## config.mk

```make
export PLATFORM = ihp-sg13g2
export DESIGN_NAME = sync_fifo_param
export DESIGN_NICKNAME = d
export VERILOG_FILES = /design/src/rtl/sync_fifo_pkg.sv /design/src/rtl/sync_fifo_ram.sv /design/src/rtl/sync_fifo_param.sv
export SDC_FILE = /design/constraint.sdc
export NUM_CORES = 1
export LEC_CHECK = 0
export BUFFER_PORTS_ARGS = -buffer_cell sg13g2_buf_2
export CAP_MARGIN = 25
export CORE_MARGIN = 20
export CORE_UTILIZATION = 46
export CTS_BUF_LIST = sg13g2_buf_8
export DETAILED_ROUTE_END_ITERATION = 8
export PLACE_DENSITY = 0.63
export SLEW_MARGIN = 40
export SYNTH_ARGS = -nofsm -noshare
export SYNTH_HDL_FRONTEND = slang
export SYNTH_SLANG_ARGS = --single-unit
export TNS_END_PERCENT = 50
```

## constraint.sdc

```tcl
create_clock -name clk -period 1.51 [get_ports clk]
set_input_delay 0.3775 -clock clk [delete_from_list [all_inputs] [get_ports clk]]
set_output_delay 0.3775 -clock clk [all_outputs]
set_load 0.005 [all_outputs]
```

## src/rtl/sync_fifo_pkg.sv

```systemverilog
// Shared sizing for the parametrised single-clock FIFO: default geometry, pointer/count types,
// depth and threshold range-check helpers used at elaboration.
package sync_fifo_pkg;

    localparam int DEF_DATA_W    = 14;
    localparam int DEF_ADDR_W    = 4;
    localparam int DEF_AFULL_TH  = 12;
    localparam int DEF_AEMPTY_TH = 2;

    // Pointers carry one extra wrap bit; count spans 0..DEPTH inclusive.
    typedef logic [DEF_ADDR_W:0] ptr_t;
    typedef logic [DEF_ADDR_W:0] count_t;

    function automatic int fifo_depth(input int addr_w);
        return 1 << addr_w;
    endfunction

    function automatic bit th_in_range(input int th, input int lo, input int hi);
        return (th >= lo) && (th <= hi);
    endfunction

endpackage

```

## src/rtl/sync_fifo_ram.sv

```systemverilog
// FIFO storage: DEPTH x DATA_W, synchronous write, asynchronous read, contents not reset.
module sync_fifo_ram #(
    parameter int DATA_W = 14,
    parameter int ADDR_W = 4
) (
    input  logic              clk,
    input  logic              we,
    input  logic [ADDR_W-1:0] waddr,
    input  logic [DATA_W-1:0] wdata,
    input  logic [ADDR_W-1:0] raddr,
    output logic [DATA_W-1:0] rdata
);

    logic [DATA_W-1:0] mem [0:(1<<ADDR_W)-1];

    always_ff @(posedge clk) begin
        if (we) begin
            mem[waddr] <= wdata;
        end
    end

    assign rdata = mem[raddr];

endmodule

```

## src/rtl/sync_fifo_param.sv

```systemverilog
// Parametrised single-clock FIFO with occupancy, almost-full/empty and sticky error flags.
// Define SYNC_FIFO_FWFT_EN for first-word-fall-through reads; otherwise one-cycle registered read.
module sync_fifo_param
    import sync_fifo_pkg::*;
#(
    parameter int DATA_W    = DEF_DATA_W,
    parameter int ADDR_W    = DEF_ADDR_W,
    parameter int AFULL_TH  = DEF_AFULL_TH,
    parameter int AEMPTY_TH = DEF_AEMPTY_TH
) (
    input  logic              clk,
    input  logic              rst,
    input  logic [DATA_W-1:0] data_in,
    input  logic              w_en,
    input  logic              r_en,
    input  logic              clr_err,
    output logic [DATA_W-1:0] data_out,
    output logic              valid_out,
    output logic              full,
    output logic              empty,
    output logic              almost_full,
    output logic              almost_empty,
    output logic [ADDR_W:0]   count,
    output logic              overflow,
    output logic              underflow
);

    localparam int DEPTH = fifo_depth(ADDR_W);
    localparam logic [ADDR_W:0] AF_LIM = (ADDR_W+1)'(AFULL_TH);
    localparam logic [ADDR_W:0] AE_LIM = (ADDR_W+1)'(AEMPTY_TH);

    if (!th_in_range(AFULL_TH, 1, DEPTH)) begin : g_bad_afull
        $error("sync_fifo_param: AFULL_TH out of range 1..DEPTH");
    end
    if (!th_in_range(AEMPTY_TH, 0, DEPTH - 1)) begin : g_bad_aempty
        $error("sync_fifo_param: AEMPTY_TH out of range 0..DEPTH-1");
    end

    logic [ADDR_W:0]   wptr;
    logic [ADDR_W:0]   rptr;
    logic [DATA_W-1:0] rdata;
    logic              wr_ok;
    logic              rd_ok;

    // All status derives from registered pointers, so no input reaches a flag combinationally.
    assign count        = wptr - rptr;
    assign empty        = (wptr == rptr);
    assign full         = (wptr[ADDR_W] != rptr[ADDR_W]) &&
                          (wptr[ADDR_W-1:0] == rptr[ADDR_W-1:0]);
    assign almost_full  = (count >= AF_LIM);
    assign almost_empty = (count <= AE_LIM);

    assign wr_ok = w_en & ~full;
    assign rd_ok = r_en & ~empty;

    always_ff @(posedge clk or posedge rst) begin
        if (rst) begin
            wptr <= '0;
            rptr <= '0;
        end else begin
            if (wr_ok) wptr <= wptr + 1'b1;
            if (rd_ok) rptr <= rptr + 1'b1;
        end
    end

    // A fresh error event in the clearing cycle keeps the flag set.
    always_ff @(posedge clk or posedge rst) begin
        if (rst) begin
            overflow  <= 1'b0;
            underflow <= 1'b0;
        end else begin
            overflow  <= (w_en & full)  | (overflow  & ~clr_err);
            underflow <= (r_en & empty) | (underflow & ~clr_err);
        end
    end

    sync_fifo_ram #(
        .DATA_W (DATA_W),
        .ADDR_W (ADDR_W)
    ) u_ram (
        .clk   (clk),
        .we    (wr_ok),
        .waddr (wptr[ADDR_W-1:0]),
        .wdata (data_in),
        .raddr (rptr[ADDR_W-1:0]),
        .rdata (rdata)
    );

`ifdef SYNC_FIFO_FWFT_EN
    assign data_out  = rdata;
    assign valid_out = ~empty;
`else
    always_ff @(posedge clk or posedge rst) begin
        if (rst) begin
            data_out  <= '0;
            valid_out <= 1'b0;
        end else begin
            data_out  <= rd_ok ? rdata : '0;
            valid_out <= rd_ok;
        end
    end
`endif

endmodule

```

# ---- Word-level counts from Yosys, hierarchy flattened
# Memory sizes are Yosys's and may differ from the RTL's.
# Index checks and enable logic that the tools add are counted.
dict set report word_totals {
  out_inout_bits 26
  word_cells 30
  mem_bits_rw 224
  regBits 27
  inputBits 19
  mem_count 1
}
# name depth word_bits read_ports rd_clocked_by_memory_dff wr line_no
set mem_list {}
lappend mem_list {u_ram.mem 16 14 1 0 1 sync_fifo_ram.sv:14} ;# logic [DATA_W-1:0] mem [0:(1<<ADDR_W)-1];
dict set report op_classes {
  n_mux 3
  n_bitwise 11
  order_cmp 2
  reduce_logical 1
  n_addsub 3
  eq_ne 3
}
# op n
set ops {}
lappend ops {{$mux W14} 1}
lappend ops {{$add A5 B1 Y5 const B} 2}
lappend ops {{$and A1 B1 Y1} 6}
lappend ops {{$eq A5 B5 Y1} 1}
lappend ops {{$ge A5 B4 Y1 const B} 1}
lappend ops {{$le A5 B2 Y1 const B} 1}
lappend ops {{$sub A5 B5 Y5} 1}
lappend ops {{$eq A4 B4 Y1} 1}
lappend ops {{$not A1 Y1} 3}
lappend ops {{$mux W1} 2}
lappend ops {{$or A1 B1 Y1} 2}
lappend ops {{$logic_and A1 B1 Y1} 1}
lappend ops {{$ne A1 B1 Y1} 1}

# ---- Depth between registers and ports, before layout
# Gate-level depths: netlist (run 1).
dict set report logic_depth {
  ltp_word 6
  mapped_depth 9
}

# ---- By module
# From an unflattened synthesis (run 1), not the netlist that was laid out.
dict set report hier_totals {
  hier_cells 771
  hier_area_um2 21198.2
}
# mod area_each_um2 cells_per_inst instances
set by_module_without_submodules {}
lappend by_module_without_submodules {sync_fifo_ram 18790.7 643 1}
lappend by_module_without_submodules {sync_fifo_param 2407.6 128 1}

# ---- Worst setup path after synthesis (run 1)
# OpenSTA, ideal clock, no wires.
dict set report synth_path {
  path_kind {register -> output}
  start {register rptr[0]}
  end {output almost_full}
  stages_incl_launch_ff 8
  required_time_ns 1.132
  slack_ns 0.100
  arrival_ns 1.033
  path_cell_list {dfrbpq_1 buf_4 nor2b_1 a21o_1 buf_2 a21o_1 nand3_1 a221oi_1}
}
dict set report synth_between {
  elab_chain_len 2
}
# item line_no
set synth_rtl {}
lappend synth_rtl {{start: declaration} sync_fifo_param.sv:40} ;# logic [ADDR_W:0] rptr;
lappend synth_rtl {{start signal: assignment} sync_fifo_param.sv:62} ;# if (rd_ok) rptr <= rptr + 1'b1;
lappend synth_rtl {{$sub A5 B5 Y5} sync_fifo_param.sv:46} ;# assign count = wptr - rptr;
lappend synth_rtl {{$ge A5 B4 Y1} sync_fifo_param.sv:50} ;# assign almost_full = (count >= AF_LIM);
lappend synth_rtl {{end: declaration} sync_fifo_param.sv:21} ;# output logic almost_full,
# Every way passes these cells.

# ---- Final worst setup path (run 1)
dict set report layout_path {
  start {register rptr[1]}
  end {output almost_empty}
}
dict set report layout_between {
  elab_chain_len 2
}
# item line_no
set layout_rtl {}
lappend layout_rtl {{$sub A5 B5 Y5} sync_fifo_param.sv:46}
lappend layout_rtl {{$le A5 B2 Y1} sync_fifo_param.sv:51} ;# assign almost_empty = (count <= AE_LIM);
lappend layout_rtl {{end: declaration} sync_fifo_param.sv:22} ;# output logic almost_empty,
# Every way passes these cells.

==> key figures, run 1 <==
Outcome
  – Status: complete, but fails checks
  – Violations in the final reports: negative setup slack

Synthesis
  – Avg Cell Area, Syn: 28.3 um2
  – Synth Register Bits: 251
  – Cell variety after synth: 30
  – Synth Cell Area: 0.0213 mm2
  – Synth warnings: 1
  – Register area share after synthesis: 57.6%
  – Synthesized instance count: 754

Final layout
  – Sequential Area: 0.0123 mm2
  – Area Growth Syn to Fin: 18.2%
  – Leading cell type in the layout, fill and taps excluded: dfrbpq_1
  – Multi-input gate area: 0.00799 mm2
  – Post-Layout Cell Count: 1,138
  – Ratio of cells with drive above 1 in the final layout: 16.0%
  – Fillcell total: 2,276
  – Most frequent cells in the layout: dfrbpq_1, mux2_1, tiehi, buf_1, buf_2
  – Fin nets: 1,158
  – Ant diodes: 0

Clock tree
  – CTS Root Cell: buf_8
  – CTS sink count: 251
  – Insertion delay to the later sink of the worst-skew pair: 0.28 ns
  – Clock transition at path regs: 0.03 ns
  – Clock H-tree levels: 3
  – Cts hold-fix bufs: 0
  – TritonCTS clock tree: built
  – Total CTS buffers: 41
  – Clk buf depth: 3

STA
  – Worst Slack Setup Final: -0.220 ns
  – Pins over their fanout limit: 0
  – Setup TNS Final: -8.45 ns
  – Final worst path period share: 115%
  – Worst Max-Slew Pin Slew: 0.364 ns
  – Final setup viols: 137
  – Final slew viol count: 0
  – Max Clock Skew: 0.00605 ns
  – Final Hold Fails: 0
  – Slew HR: 85.5%
  – Unrepaired setup endpoints after global routing: true
  – Final min period: 1.73 ns
  – Fmax: 578 MHz

Floorplan
  – Die height: 255 um
  – # Taps: 0
  – DIE AREA: 0.0652 mm2
  – Io pins: 45
  – DIE WIDTH: 255 um
  – Initial Util: 46.9%
  – Rows: 56
  – Core area: 0.0455 mm2

Worst setup path
  – Worst setup path class: reg2out
  – Req. time, crit path: 1.13 ns
  – Worst-path maximum fanout: 6
  – CP startpoint kind: flip-flop
  – CP endpoint kind: primary output
  – Crit path DAT: 1.35 ns

Route
  – WL/cell: 33.3 um
  – Vias: 6,754
  – Initial DRT Pass Iterations: 6
  – Number of routed nets with antenna violations: 0
  – DRC: 0
  – Vias per cell: 5.93
  – Initial DRC Count: 212
  – Final wirelength: 37.9 mm

Placed design
  – Cells after DPL: 1,062
  – # port buffers: 44
  – Post-DP HPWL: 27.6 mm
  – Gpl congestion: 0.487

Power
  – PwrDens: 1050 mW/mm2
  – VDD IR max: 8610 uV
  – Leakage: 1.45 uW

Job
  – Max-cap check violation count: 0

Global route
  – Tot GR Track Use: 7.68%
  – Metal4 Usage GRT: 0%
  – Gr ovfl total: 0
  – Largest net degree at the start of global routing: 9
  – Metal3 Use GR: 13.6%
  – Global-route wire length before repair: 56.3 mm
  – Vias in the first global route: 7,298
  – GR peak layer: Metal2
  – Metal2 Usage GRT: 17.4%
  – Initial antenna violation count: 0

Worst hold path
  – Hold WC Path Type: in2reg
sequential cells by signal, summed over array words and instances (netlist names):
signal     cells
u_ram.mem    224
data_out      14
rptr           5
wptr           5
overflow       1
underflow      1
valid_out      1
per-layer routing:
metal | vias up | wire length, um | share of wire (%)
Metal5 | - | 7 | 0.018
Metal4 | 2 | 320 | 0.85
Metal3 | 68 | 18600 | 49
Metal2 | 3114 | 18900 | 50
Metal1 | 3570 | - | -
timing repair:
action,CTS,global route
setup buffers,7,29
endpoints found under the setup margin,7,158
gates resized for setup,11,32
pin swaps,3,19
synth_stat cells, drive strengths merged:
cell type / number / area (um2)
mux4: 70 / 2670
a221oi: 2 / 29.0
nand2b: 3 / 27.2
and4: 3 / 43.5
buf: 82 / 1020
inv: 10 / 54.4
nand2: 15 / 127
xnor2: 15 / 218
tiehi: 1 / 7.26
mux2: 226 / 4100
o21ai: 8 / 72.6
or4: 1 / 14.5
a21o: 2 / 25.4
nand3b: 2 / 25.4
nor2: 15 / 131
xor2: 3 / 43.5
nand4: 6 / 65.3
dfrbpq: 251 / 12300
a21oi: 5 / 56.2
nor2b: 6 / 54.4
a22oi: 4 / 43.4
nand3: 8 / 72.6
and2: 16 / 145
layout make-up:
class	instances	share of cell area, %
clock buffer	41	3.83
clock inverter	1	0.0432
multi-input combinational	410	31.7
inverter	10	0.230
sequential	251	48.8
tie	224	6.44
timing repair buffer	201	9.01
metrics by stage:
step | utilization [%] | setup slack (ns) | total power (uW) | hold WS [ns] | area [um2]
5_1_grt | 55.4 | -0.335 | 27500 | 0.289 | 25200
2_1_floorplan | - | 0.0997 | 20400 | 0.286 | 23000
3_3_place_gp | 52.2 | 0.0370 | 22400 | 0.298 | 23800
4_1_cts | 54.5 | -0.211 | 26200 | 0.279 | 24800
3_5_place_dp | 52.2 | -0.0167 | 22500 | 0.302 | 23800
6_report | 55.4 | -0.220 | 26400 | 0.298 | 25200
critical path, cell delays in order (launching register included):
cell      delay, ns
dfrbpq_2       0.20
nor2b_2        0.10
a22oi_1        0.11
nand4_1        0.15
buf_2          0.13
mux2_1         0.13
a221oi_1       0.15
buf_2          0.12
kinds of logic after synthesis:
family	after synthesis	synth area share [%]
muxes	296	31.7
DFF	251	57.6
buffers and inverters	92	5.03
and+or+nand+nor	75	3.31
AOI/OAI and AO/OA	21	1.06
xor gates and xnor gates	18	1.22
other	1	0.0340
power by group:
| part | internal [uW] | switching [uW] |
|---|---|---|
| Sequential | 13300 | 1070 |
| Clock | 2010 | 1640 |
| Combinational | 5210 | 3130 |
final timing paths:
check / to / depth (start not counted) / slack, ns / from
setup / recovery: almost_empty / 7 / -0.22 / rptr[1]
hold / removal: underflow / 3 / 0.30 / r_en
setup reg to reg: u_ram.mem[15][9] / 10 / -0.11 / rptr[1]
hold reg to reg: wptr[4] / 1 / 0.31 / wptr[4]
max in group asynchronous: underflow / 4 / 0.68 / rst
min in group asynchronous: valid_out / 2 / 0.41 / rst
Note: power is estimated with default switching activity, not from simulation.
==> run 2: changes to the inputs <==
--- a/config.mk
+++ b/config.mk
@@ -11,6 +11,7 @@
 export CORE_UTILIZATION = 46
 export CTS_BUF_LIST = sg13g2_buf_8
 export DETAILED_ROUTE_END_ITERATION = 8
+export MAX_ROUTING_LAYER = Metal4
 export PLACE_DENSITY = 0.63
 export SLEW_MARGIN = 40
 export SYNTH_ARGS = -nofsm -noshare
==> run 2 against run 1 <==
Net effect: clock skew barely moved; routed wire length fell by 0.15%; hold slack improved by 0.0047 ns; clock power barely moved; highest routed layer is now Metal4; sequential share of layout area fell by 0.22 points; critical path depth did not move; count of clock-buffer cells in the layout did not move; first-iteration DRC count rose by 15%; the run still ends with negative setup slack unresolved; combinational power rose by 0.6%; critical endpoint unchanged; register-to-register slack improved by 0.02 ns; core utilization rose by 0.25 points.
==> key figures, run 2 (synthesis gave the netlist of run 1 again) <==
Power
  – VDD IR max: 8790 uV (+2.1%)
  – Int Power: 20,600 uW (+0.17%)
  – Leakage: 1.45 uW (-0.27%)
  – Seq pwr share: 54.5% (about the same)
  – Combinational fraction of design power: 31.8% (+0.2 points)
  – NetSw: 5840 uW (about the same)
  – PwrDens: 1040 mW/mm2 (-0.33%)
  – Sw frac: 22.1% (-0.043 points)
  – Clk network pwr share: 13.8% (about the same)

STA
  – Max Clock Skew: 0.00568 ns (-0.000367 ns)
  – Final Hold Fails: 0 (unchanged)
  – Worst Max-Slew Pin Slew: 0.344 ns (-0.0206 ns)
  – Worst Slack Setup Final: -0.216 ns (+0.00349 ns)
  – Final slew viol count: 0 (unchanged)
  – Final min period: 1.73 ns (-0.00349 ns)
  – Final worst path period share: 114% (-0.23 points)
  – Final setup viols: 145 (+5.8%)
  – Pins over their fanout limit: 0 (unchanged)
  – Unrepaired setup endpoints after global routing: true
  – Slew HR: 86.3% (+0.82 points)
  – Fmax: 579 MHz (+0.20%)

Clock tree
  – CTS Root Cell: buf_8
  – Clock transition at path regs: 0.03 ns (about the same)
  – Insertion delay to the later sink of the worst-skew pair: 0.28 ns (about the same)
  – CTS sink count: 251 (unchanged)
  – TritonCTS clock tree: built
  – Clk buf depth: 3 (unchanged)
  – Clock H-tree levels: 3 (unchanged)
  – Total CTS buffers: 41 (unchanged)

Placed design
  – Gpl congestion: 0.599 (+23%)
  – Area of placed instances: 0.0238 mm2 (unchanged)
  – Pre-CTS setup slack: -0.0167 ns (unchanged)
  – Post-DP HPWL: 27.6 mm (unchanged)
  – # port buffers: 44 (unchanged)

Final layout
  – Largest register FFs: 224 (unchanged)
  – Ratio of cells with drive above 1 in the final layout: 16.3% (+0.31 points)
  – Fin nets: 1,161 (+0.26%)
  – Most flops, register: u_ram.mem
  – Most frequent cells in the layout: dfrbpq_1, mux2_1, tiehi, buf_1, buf_2
  – Fillcell total: 2,267 (-0.40%)
  – Leading cell type in the layout, fill and taps excluded: dfrbpq_1
  – Area Growth Syn to Fin: 18.8%
  – Post-route cell area: 0.0253 mm2 (+0.45%)
  – Ant diodes: 0 (unchanged)
  – Regs by FF count: u_ram.mem (224), data_out (14)

Floorplan
  – Die height: 255 um (unchanged)
  – DIE AREA: 0.0652 mm2 (unchanged)
  – Initial Util: 46.9% (unchanged)
  – Core area: 0.0455 mm2 (unchanged)
  – # Taps: 0 (unchanged)
  – Rows: 56 (unchanged)
  – Io pins: 45 (unchanged)
  – DIE WIDTH: 255 um (unchanged)

Global route
  – Tot GR Track Use: 10.6% (+3.0 points)
  – Metal4 Usage GRT: 0% (unchanged)
  – Global-route wire length before repair: 56.4 mm (+0.10%)
  – GR peak layer: Metal2
  – Gr ovfl total: 0 (unchanged)
  – Metal2 Usage GRT: 17.4% (about the same)
  – Metal3 Use GR: 13.7% (+0.016 points)
  – Initial antenna violation count: 0 (unchanged)
  – Vias in the first global route: 7,374 (+1.0%)
  – Largest net degree at the start of global routing: 9 (unchanged)

Worst setup path
  – CP most frequent cell: buf_2
  – Crit-path cells: nor2b_2, a22oi_1, nand4_1, buf_2, mux2_1, a221oi_1, buf_2
  – Worst-path maximum fanout: 6 (unchanged)
  – R2r setup slk: -0.09 ns (+0.02 ns)
  – Crit path DAT: 1.35 ns (about the same)
  – Crit-path leading delay family: simple AND/OR/NAND/NOR gates
  – Worst setup path class: reg2out
  – Max stage delay cell, worst path: dfrbpq_2
  – CP startpoint kind: flip-flop
  – CP endpoint kind: primary output
  – Req. time, crit path: 1.13 ns (about the same)
  – Worst path max stage delay: 0.20 ns (about the same)
  – Worst path bufs/invs: 2 (unchanged)

Route
  – WL/cell: 33.1 um (-0.41%)
  – Metal4 wire len: 334 um (+4.4%)
  – Metal2 WL: 18.8 mm (-0.38%)
  – Initial DRT Pass Iterations: 4 (-2)
  – Final wirelength: 37.8 mm (-0.15%)
  – Initial DRC Count: 244 (+15%)
  – Vias per cell: 5.92 (-0.31%)
  – Metal3 wire len: 18.6 mm (about the same)
  – Vias: 6,751 (-0.044%)
  – Number of routed nets with antenna violations: 0 (unchanged)
  – DRC: 0 (unchanged)

Outcome
  – Violations in the final reports: negative setup slack
  – Status: complete, but fails checks

Worst hold path
  – Hold WC Path Type: in2reg

Job
  – Max-cap check violation count: 0 (unchanged)
run 2: cell count changes in the layout (fill, tap and decap cells not counted):
cell / previous run / this run
buf_4: 3 / 7
buf_16: 4 / 6
buf_2: 74 / 72
a21oi_1: 3 / 2
a21oi_2: 2 / 3
buf_8: 72 / 71
run 2: worst paths after layout:
kind,startpoint,end,depth (start not counted)
max,rptr[1],almost_empty,7
min in group asynchronous,rst,valid_out,2
min reg2reg,wptr[4],wptr[4],1
min,r_en,underflow,3
max in group asynchronous,rst,underflow,4
max reg2reg,rptr[1],u_ram.mem[10][9],11
run 2: repair_timing:
action	CTS	global route
setup buffers	7	32
gates resized for setup	11	39
hold buffers	0	0
endpoints found under the setup margin	7	159
pin swaps	3	19
run 2: tightest hold or removal path, delay by kind of cell:
| family | cells | cell delay (ns) |
|---|---|---|
| AOI/OAI and AO/OA | 1 | 0.06 |
| buffers and inverters | 2 | 0.11 |
run 2: metal layers:
| metal | vias up | share of wire [%] |
|---|---|---|
| Metal5 | - | 0 |
| Metal4 | 0 | 0.88 |
| Metal3 | 62 | 49 |
| Metal2 | 3116 | 50 |
| Metal1 | 3573 | - |
run 2: final cells by class:
cell class              instances  area [um2]  area share, %
flip-flops and latches        251       12300           48.6
multi-input cells             410        7990           31.5
repair buffers                204        2380           9.39
tie cells                     224        1630           6.42
clock buffers                  41         967           3.82
inverters                      10        58.1          0.229
clock inverters                 1        10.9         0.0430
run 2: stage by stage:
step | util, % | power [uW] | TNS, ns | std cells | hold WS [ns]
3_3_place_gp | 52.2 | 22400 | 0 | 1062 | 0.298
4_1_cts | 54.5 | 26200 | -0.996 | 1111 | 0.279
3_5_place_dp | 52.2 | 22500 | -0.0167 | 1062 | 0.302
5_1_grt | 55.7 | 27600 | -22.79 | 1141 | 0.288
2_1_floorplan | - | 20400 | 0 | 977 | 0.286
6_report | 55.7 | 26400 | -6.94 | 1141 | 0.303
run 2: power groups by stage:
| stage | logic (uW) | clock network (uW) | registers, uW |
|---|---|---|---|
| after floorplan | 6330 | 0 | 14000 |
| after global placement | 7910 | 0 | 14500 |
| after detailed placement | 7960 | 0 | 14500 |
| after CTS | 8100 | 3700 | 14400 |
| after global routing | 8980 | 3950 | 14700 |
| final | 8390 | 3640 | 14400 |
==> run 3: changes to the inputs <==
--- a/config.mk
+++ b/config.mk
@@ -7,7 +7,7 @@
 export LEC_CHECK = 0
 export BUFFER_PORTS_ARGS = -buffer_cell sg13g2_buf_2
 export CAP_MARGIN = 25
-export CORE_MARGIN = 20
+export CORE_MARGIN = 17
 export CORE_UTILIZATION = 46
 export CTS_BUF_LIST = sg13g2_buf_8
 export DETAILED_ROUTE_END_ITERATION = 8
==> run 3 against run 2 <==
Net effect: the flow still finishes with violations (negative setup slack); die area shrank 4.6%; count of clock-buffer cells in the layout stayed put; largest power group unchanged; hold slack got worse by 0.0039 ns; first-iteration DRC count rose by 8.2%; non-clock buffer count is 8 lower; register-to-register slack better by 0.07 ns; fmax about the same; worst setup slack lost 0.0013 ns; via count down 1.7%; critical path type unchanged; clock power about the same.
==> key figures, run 3 (synthesis gave the netlist of run 1 again) <==
Global route
  – Vias in the first global route: 7,463 (+1.2%)
  – Largest net degree at the start of global routing: 9 (unchanged)
  – Global-route wire length before repair: 54.6 mm (-3.2%)
  – Gr ovfl total: 0 (unchanged)
  – Initial antenna violation count: 0 (unchanged)
  – Tot GR Track Use: 10.8% (+0.12 points)

Worst setup path
  – Worst path max stage delay: 0.20 ns (about the same)
  – CP endpoint kind: primary output
  – Worst setup path class: reg2out
  – Worst R2R Start: wptr[1]
  – Worst-path maximum fanout: 6 (unchanged)
  – R2r setup slk: -0.02 ns (+0.07 ns)
  – RR Endpoint: u_ram.mem[5][1]
  – CP startpoint kind: flip-flop
  – Worst Reg-to-Reg Cells: 11 (unchanged)
  – Crit-path cells: nor2b_2, a22oi_1, nand4_1, buf_2, mux2_1, a221oi_1, buf_2
  – Crit path DAT: 1.35 ns (about the same)
  – CP most frequent cell: buf_2
  – Worst setup path end: almost_empty
  – Max stage delay cell, worst path: dfrbpq_2
  – CP Launch Point: rptr[1]
  – Req. time, crit path: 1.13 ns (about the same)

Power
  – Clk network pwr share: 13.9% (about the same)
  – VDD IR max: 35,400 uV (+300%)
  – NetSw: 5810 uW (-0.51%)
  – Int Power: 20,700 uW (+0.34%)
  – Leakage: 1.45 uW (about the same)
  – PwrDens: 1050 mW/mm2 (+0.33%)
  – Sw frac: 21.9% (-0.15 points)
  – Seq pwr share: 54.3% (-0.2 points)
  – Pwr Total: 26,500 uW (+0.16%)
  – Combinational fraction of design power: 31.9% (about the same)

Route
  – WL/cell: 32.1 um (-3.2%)
  – Vias: 6,636 (-1.7%)
  – DRC: 0 (unchanged)
  – Initial DRC Count: 264 (+8.2%)
  – Vias per cell: 5.86 (-1.0%)
  – Number of routed nets with antenna violations: 0 (unchanged)
  – Initial DRT Pass Iterations: 4 (unchanged)
  – Final wirelength: 36.3 mm (-3.9%)

Final layout
  – Fin nets: 1,153 (-0.69%)
  – Most frequent cells in the layout: dfrbpq_1, mux2_1, tiehi, buf_1, buf_8
  – Ratio of cells with drive above 1 in the final layout: 16.1% (-0.24 points)
  – Largest register FFs: 224 (unchanged)
  – Post-route cell area: 0.0253 mm2 (-0.17%)
  – Ant diodes: 0 (unchanged)
  – Regs by FF count: u_ram.mem (224), data_out (14)
  – Leading cell type in the layout, fill and taps excluded: dfrbpq_1
  – Area Growth Syn to Fin: 18.6%
  – Most flops, register: u_ram.mem

STA
  – Fmax: 579 MHz (about the same)
  – Setup TNS Final: -0.863 ns (+6.08 ns)
  – Final worst path period share: 114% (about the same)
  – Unrepaired setup endpoints after global routing: true
  – Worst Slack Setup Final: -0.217 ns (-0.00134 ns)
  – Final min period: 1.73 ns (+0.00134 ns)
  – Final Hold Fails: 0 (unchanged)
  – Worst Max-Slew Pin Slew: 0.288 ns (-0.0553 ns)
  – Slew HR: 88.5% (+2.2 points)
  – Pins over their fanout limit: 0 (unchanged)
  – Final slew viol count: 0 (unchanged)
  – Max Clock Skew: 0.0111 ns (+0.00545 ns)
  – Final setup viols: 27 (-81%)
  – Fin Hold WS: 0.299 ns (-0.00386 ns)

Clock tree
  – TritonCTS clock tree: built
  – Total CTS buffers: 41 (unchanged)
  – Clock transition at path regs: 0.03 ns (about the same)
  – Clock H-tree levels: 3 (unchanged)
  – CTS sink count: 251 (unchanged)
  – Cts hold-fix bufs: 0 (unchanged)
  – CTS Root Cell: buf_8
  – Clk buf depth: 3 (unchanged)
  – Insertion delay to the later sink of the worst-skew pair: 0.28 ns (about the same)

Outcome
  – Violations in the final reports: negative setup slack
  – Status: complete, but fails checks

Floorplan
  – Rows: 56 (unchanged)
  – # Taps: 0 (unchanged)
  – DIE WIDTH: 249 um (-2.3%)
  – Core area: 0.0455 mm2 (unchanged)
  – Io pins: 45 (unchanged)
  – DIE AREA: 0.0622 mm2 (-4.6%)
  – Die height: 249 um (-2.3%)
  – Initial Util: 46.9% (unchanged)

Placed design
  – # port buffers: 44 (unchanged)
  – Area of placed instances: 0.0237 mm2 (-0.34%)
  – Gpl congestion: 0.557 (-7.1%)
  – Post-DP HPWL: 26.9 mm (-2.5%)
  – Pre-CTS setup slack: -0.0197 ns (-0.00295 ns)

Worst hold path
  – Hold WC Path Type: in2reg

Job
  – Max-cap check violation count: 0 (unchanged)
run 3: worst min-delay path by stage:
stage	slack, ns	cells after the start	end	startpoint
floorplan	0.29	1	wptr[4]	wptr[4]
global placement	0.30	1	wptr[4]	wptr[4]
detailed placement	0.30	1	rptr[4]	rptr[4]
CTS	0.28	3	underflow	r_en
global route	0.28	3	underflow	r_en
finish	0.30	3	underflow	r_en
run 3: metrics by stage:
stage / utilization, % / std cells
2_1_floorplan: - / 977
3_3_place_gp: 52.0 / 1066
3_5_place_dp: 52.0 / 1066
4_1_cts: 54.6 / 1121
5_1_grt: 55.6 / 1133
6_report: 55.6 / 1133
run 3: final cells by class:
cell class / count / area, um2
Clock buffer: 41 / 967
Clock inverter: 1 / 10.9
Timing Repair Buffer: 196 / 2350
Tie cell: 224 / 1630
Multi-Input combinational cell: 410 / 7980
Sequential cell: 251 / 12300
Fill cell: 2291 / 20200
Inverter: 10 / 58.1
run 3: worst max-delay path, delay by kind of cell (launching register included):
family,cells,cell delay [ns]
AO/OA/AOI/OAI,2,0.25
buffers and inverters,2,0.24
flip-flops,1,0.20
multiplexers,1,0.13
AND/OR/NAND/NOR,2,0.24
run 3: power by group through the flow:
stage | Clock [uW] | Sequential [uW] | Combinational (uW)
2_1_floorplan | 0 | 14000 | 6330
3_3_place_gp | 0 | 14400 | 8000
3_5_place_dp | 0 | 14500 | 8030
4_1_cts | 3710 | 14400 | 8280
5_1_grt | 3940 | 14600 | 9080
6_report | 3670 | 14400 | 8430
run 3: timing repair:
item                                    4_1_cts  5_1_grt
pin swaps                                    10       15
gates cloned                                  0        0
endpoints found under the setup margin       14      158
setup buffers                                14       12
gates resized for setup                      25       49
run 3: layer usage:
metal	vias to the layer above	track usage, %	wire [um]
Metal2	3019	17.2	17900
Metal3	61	14.1	18100
Metal1	3556	-	-
Metal5	-	-	0
Metal4	0	0	331
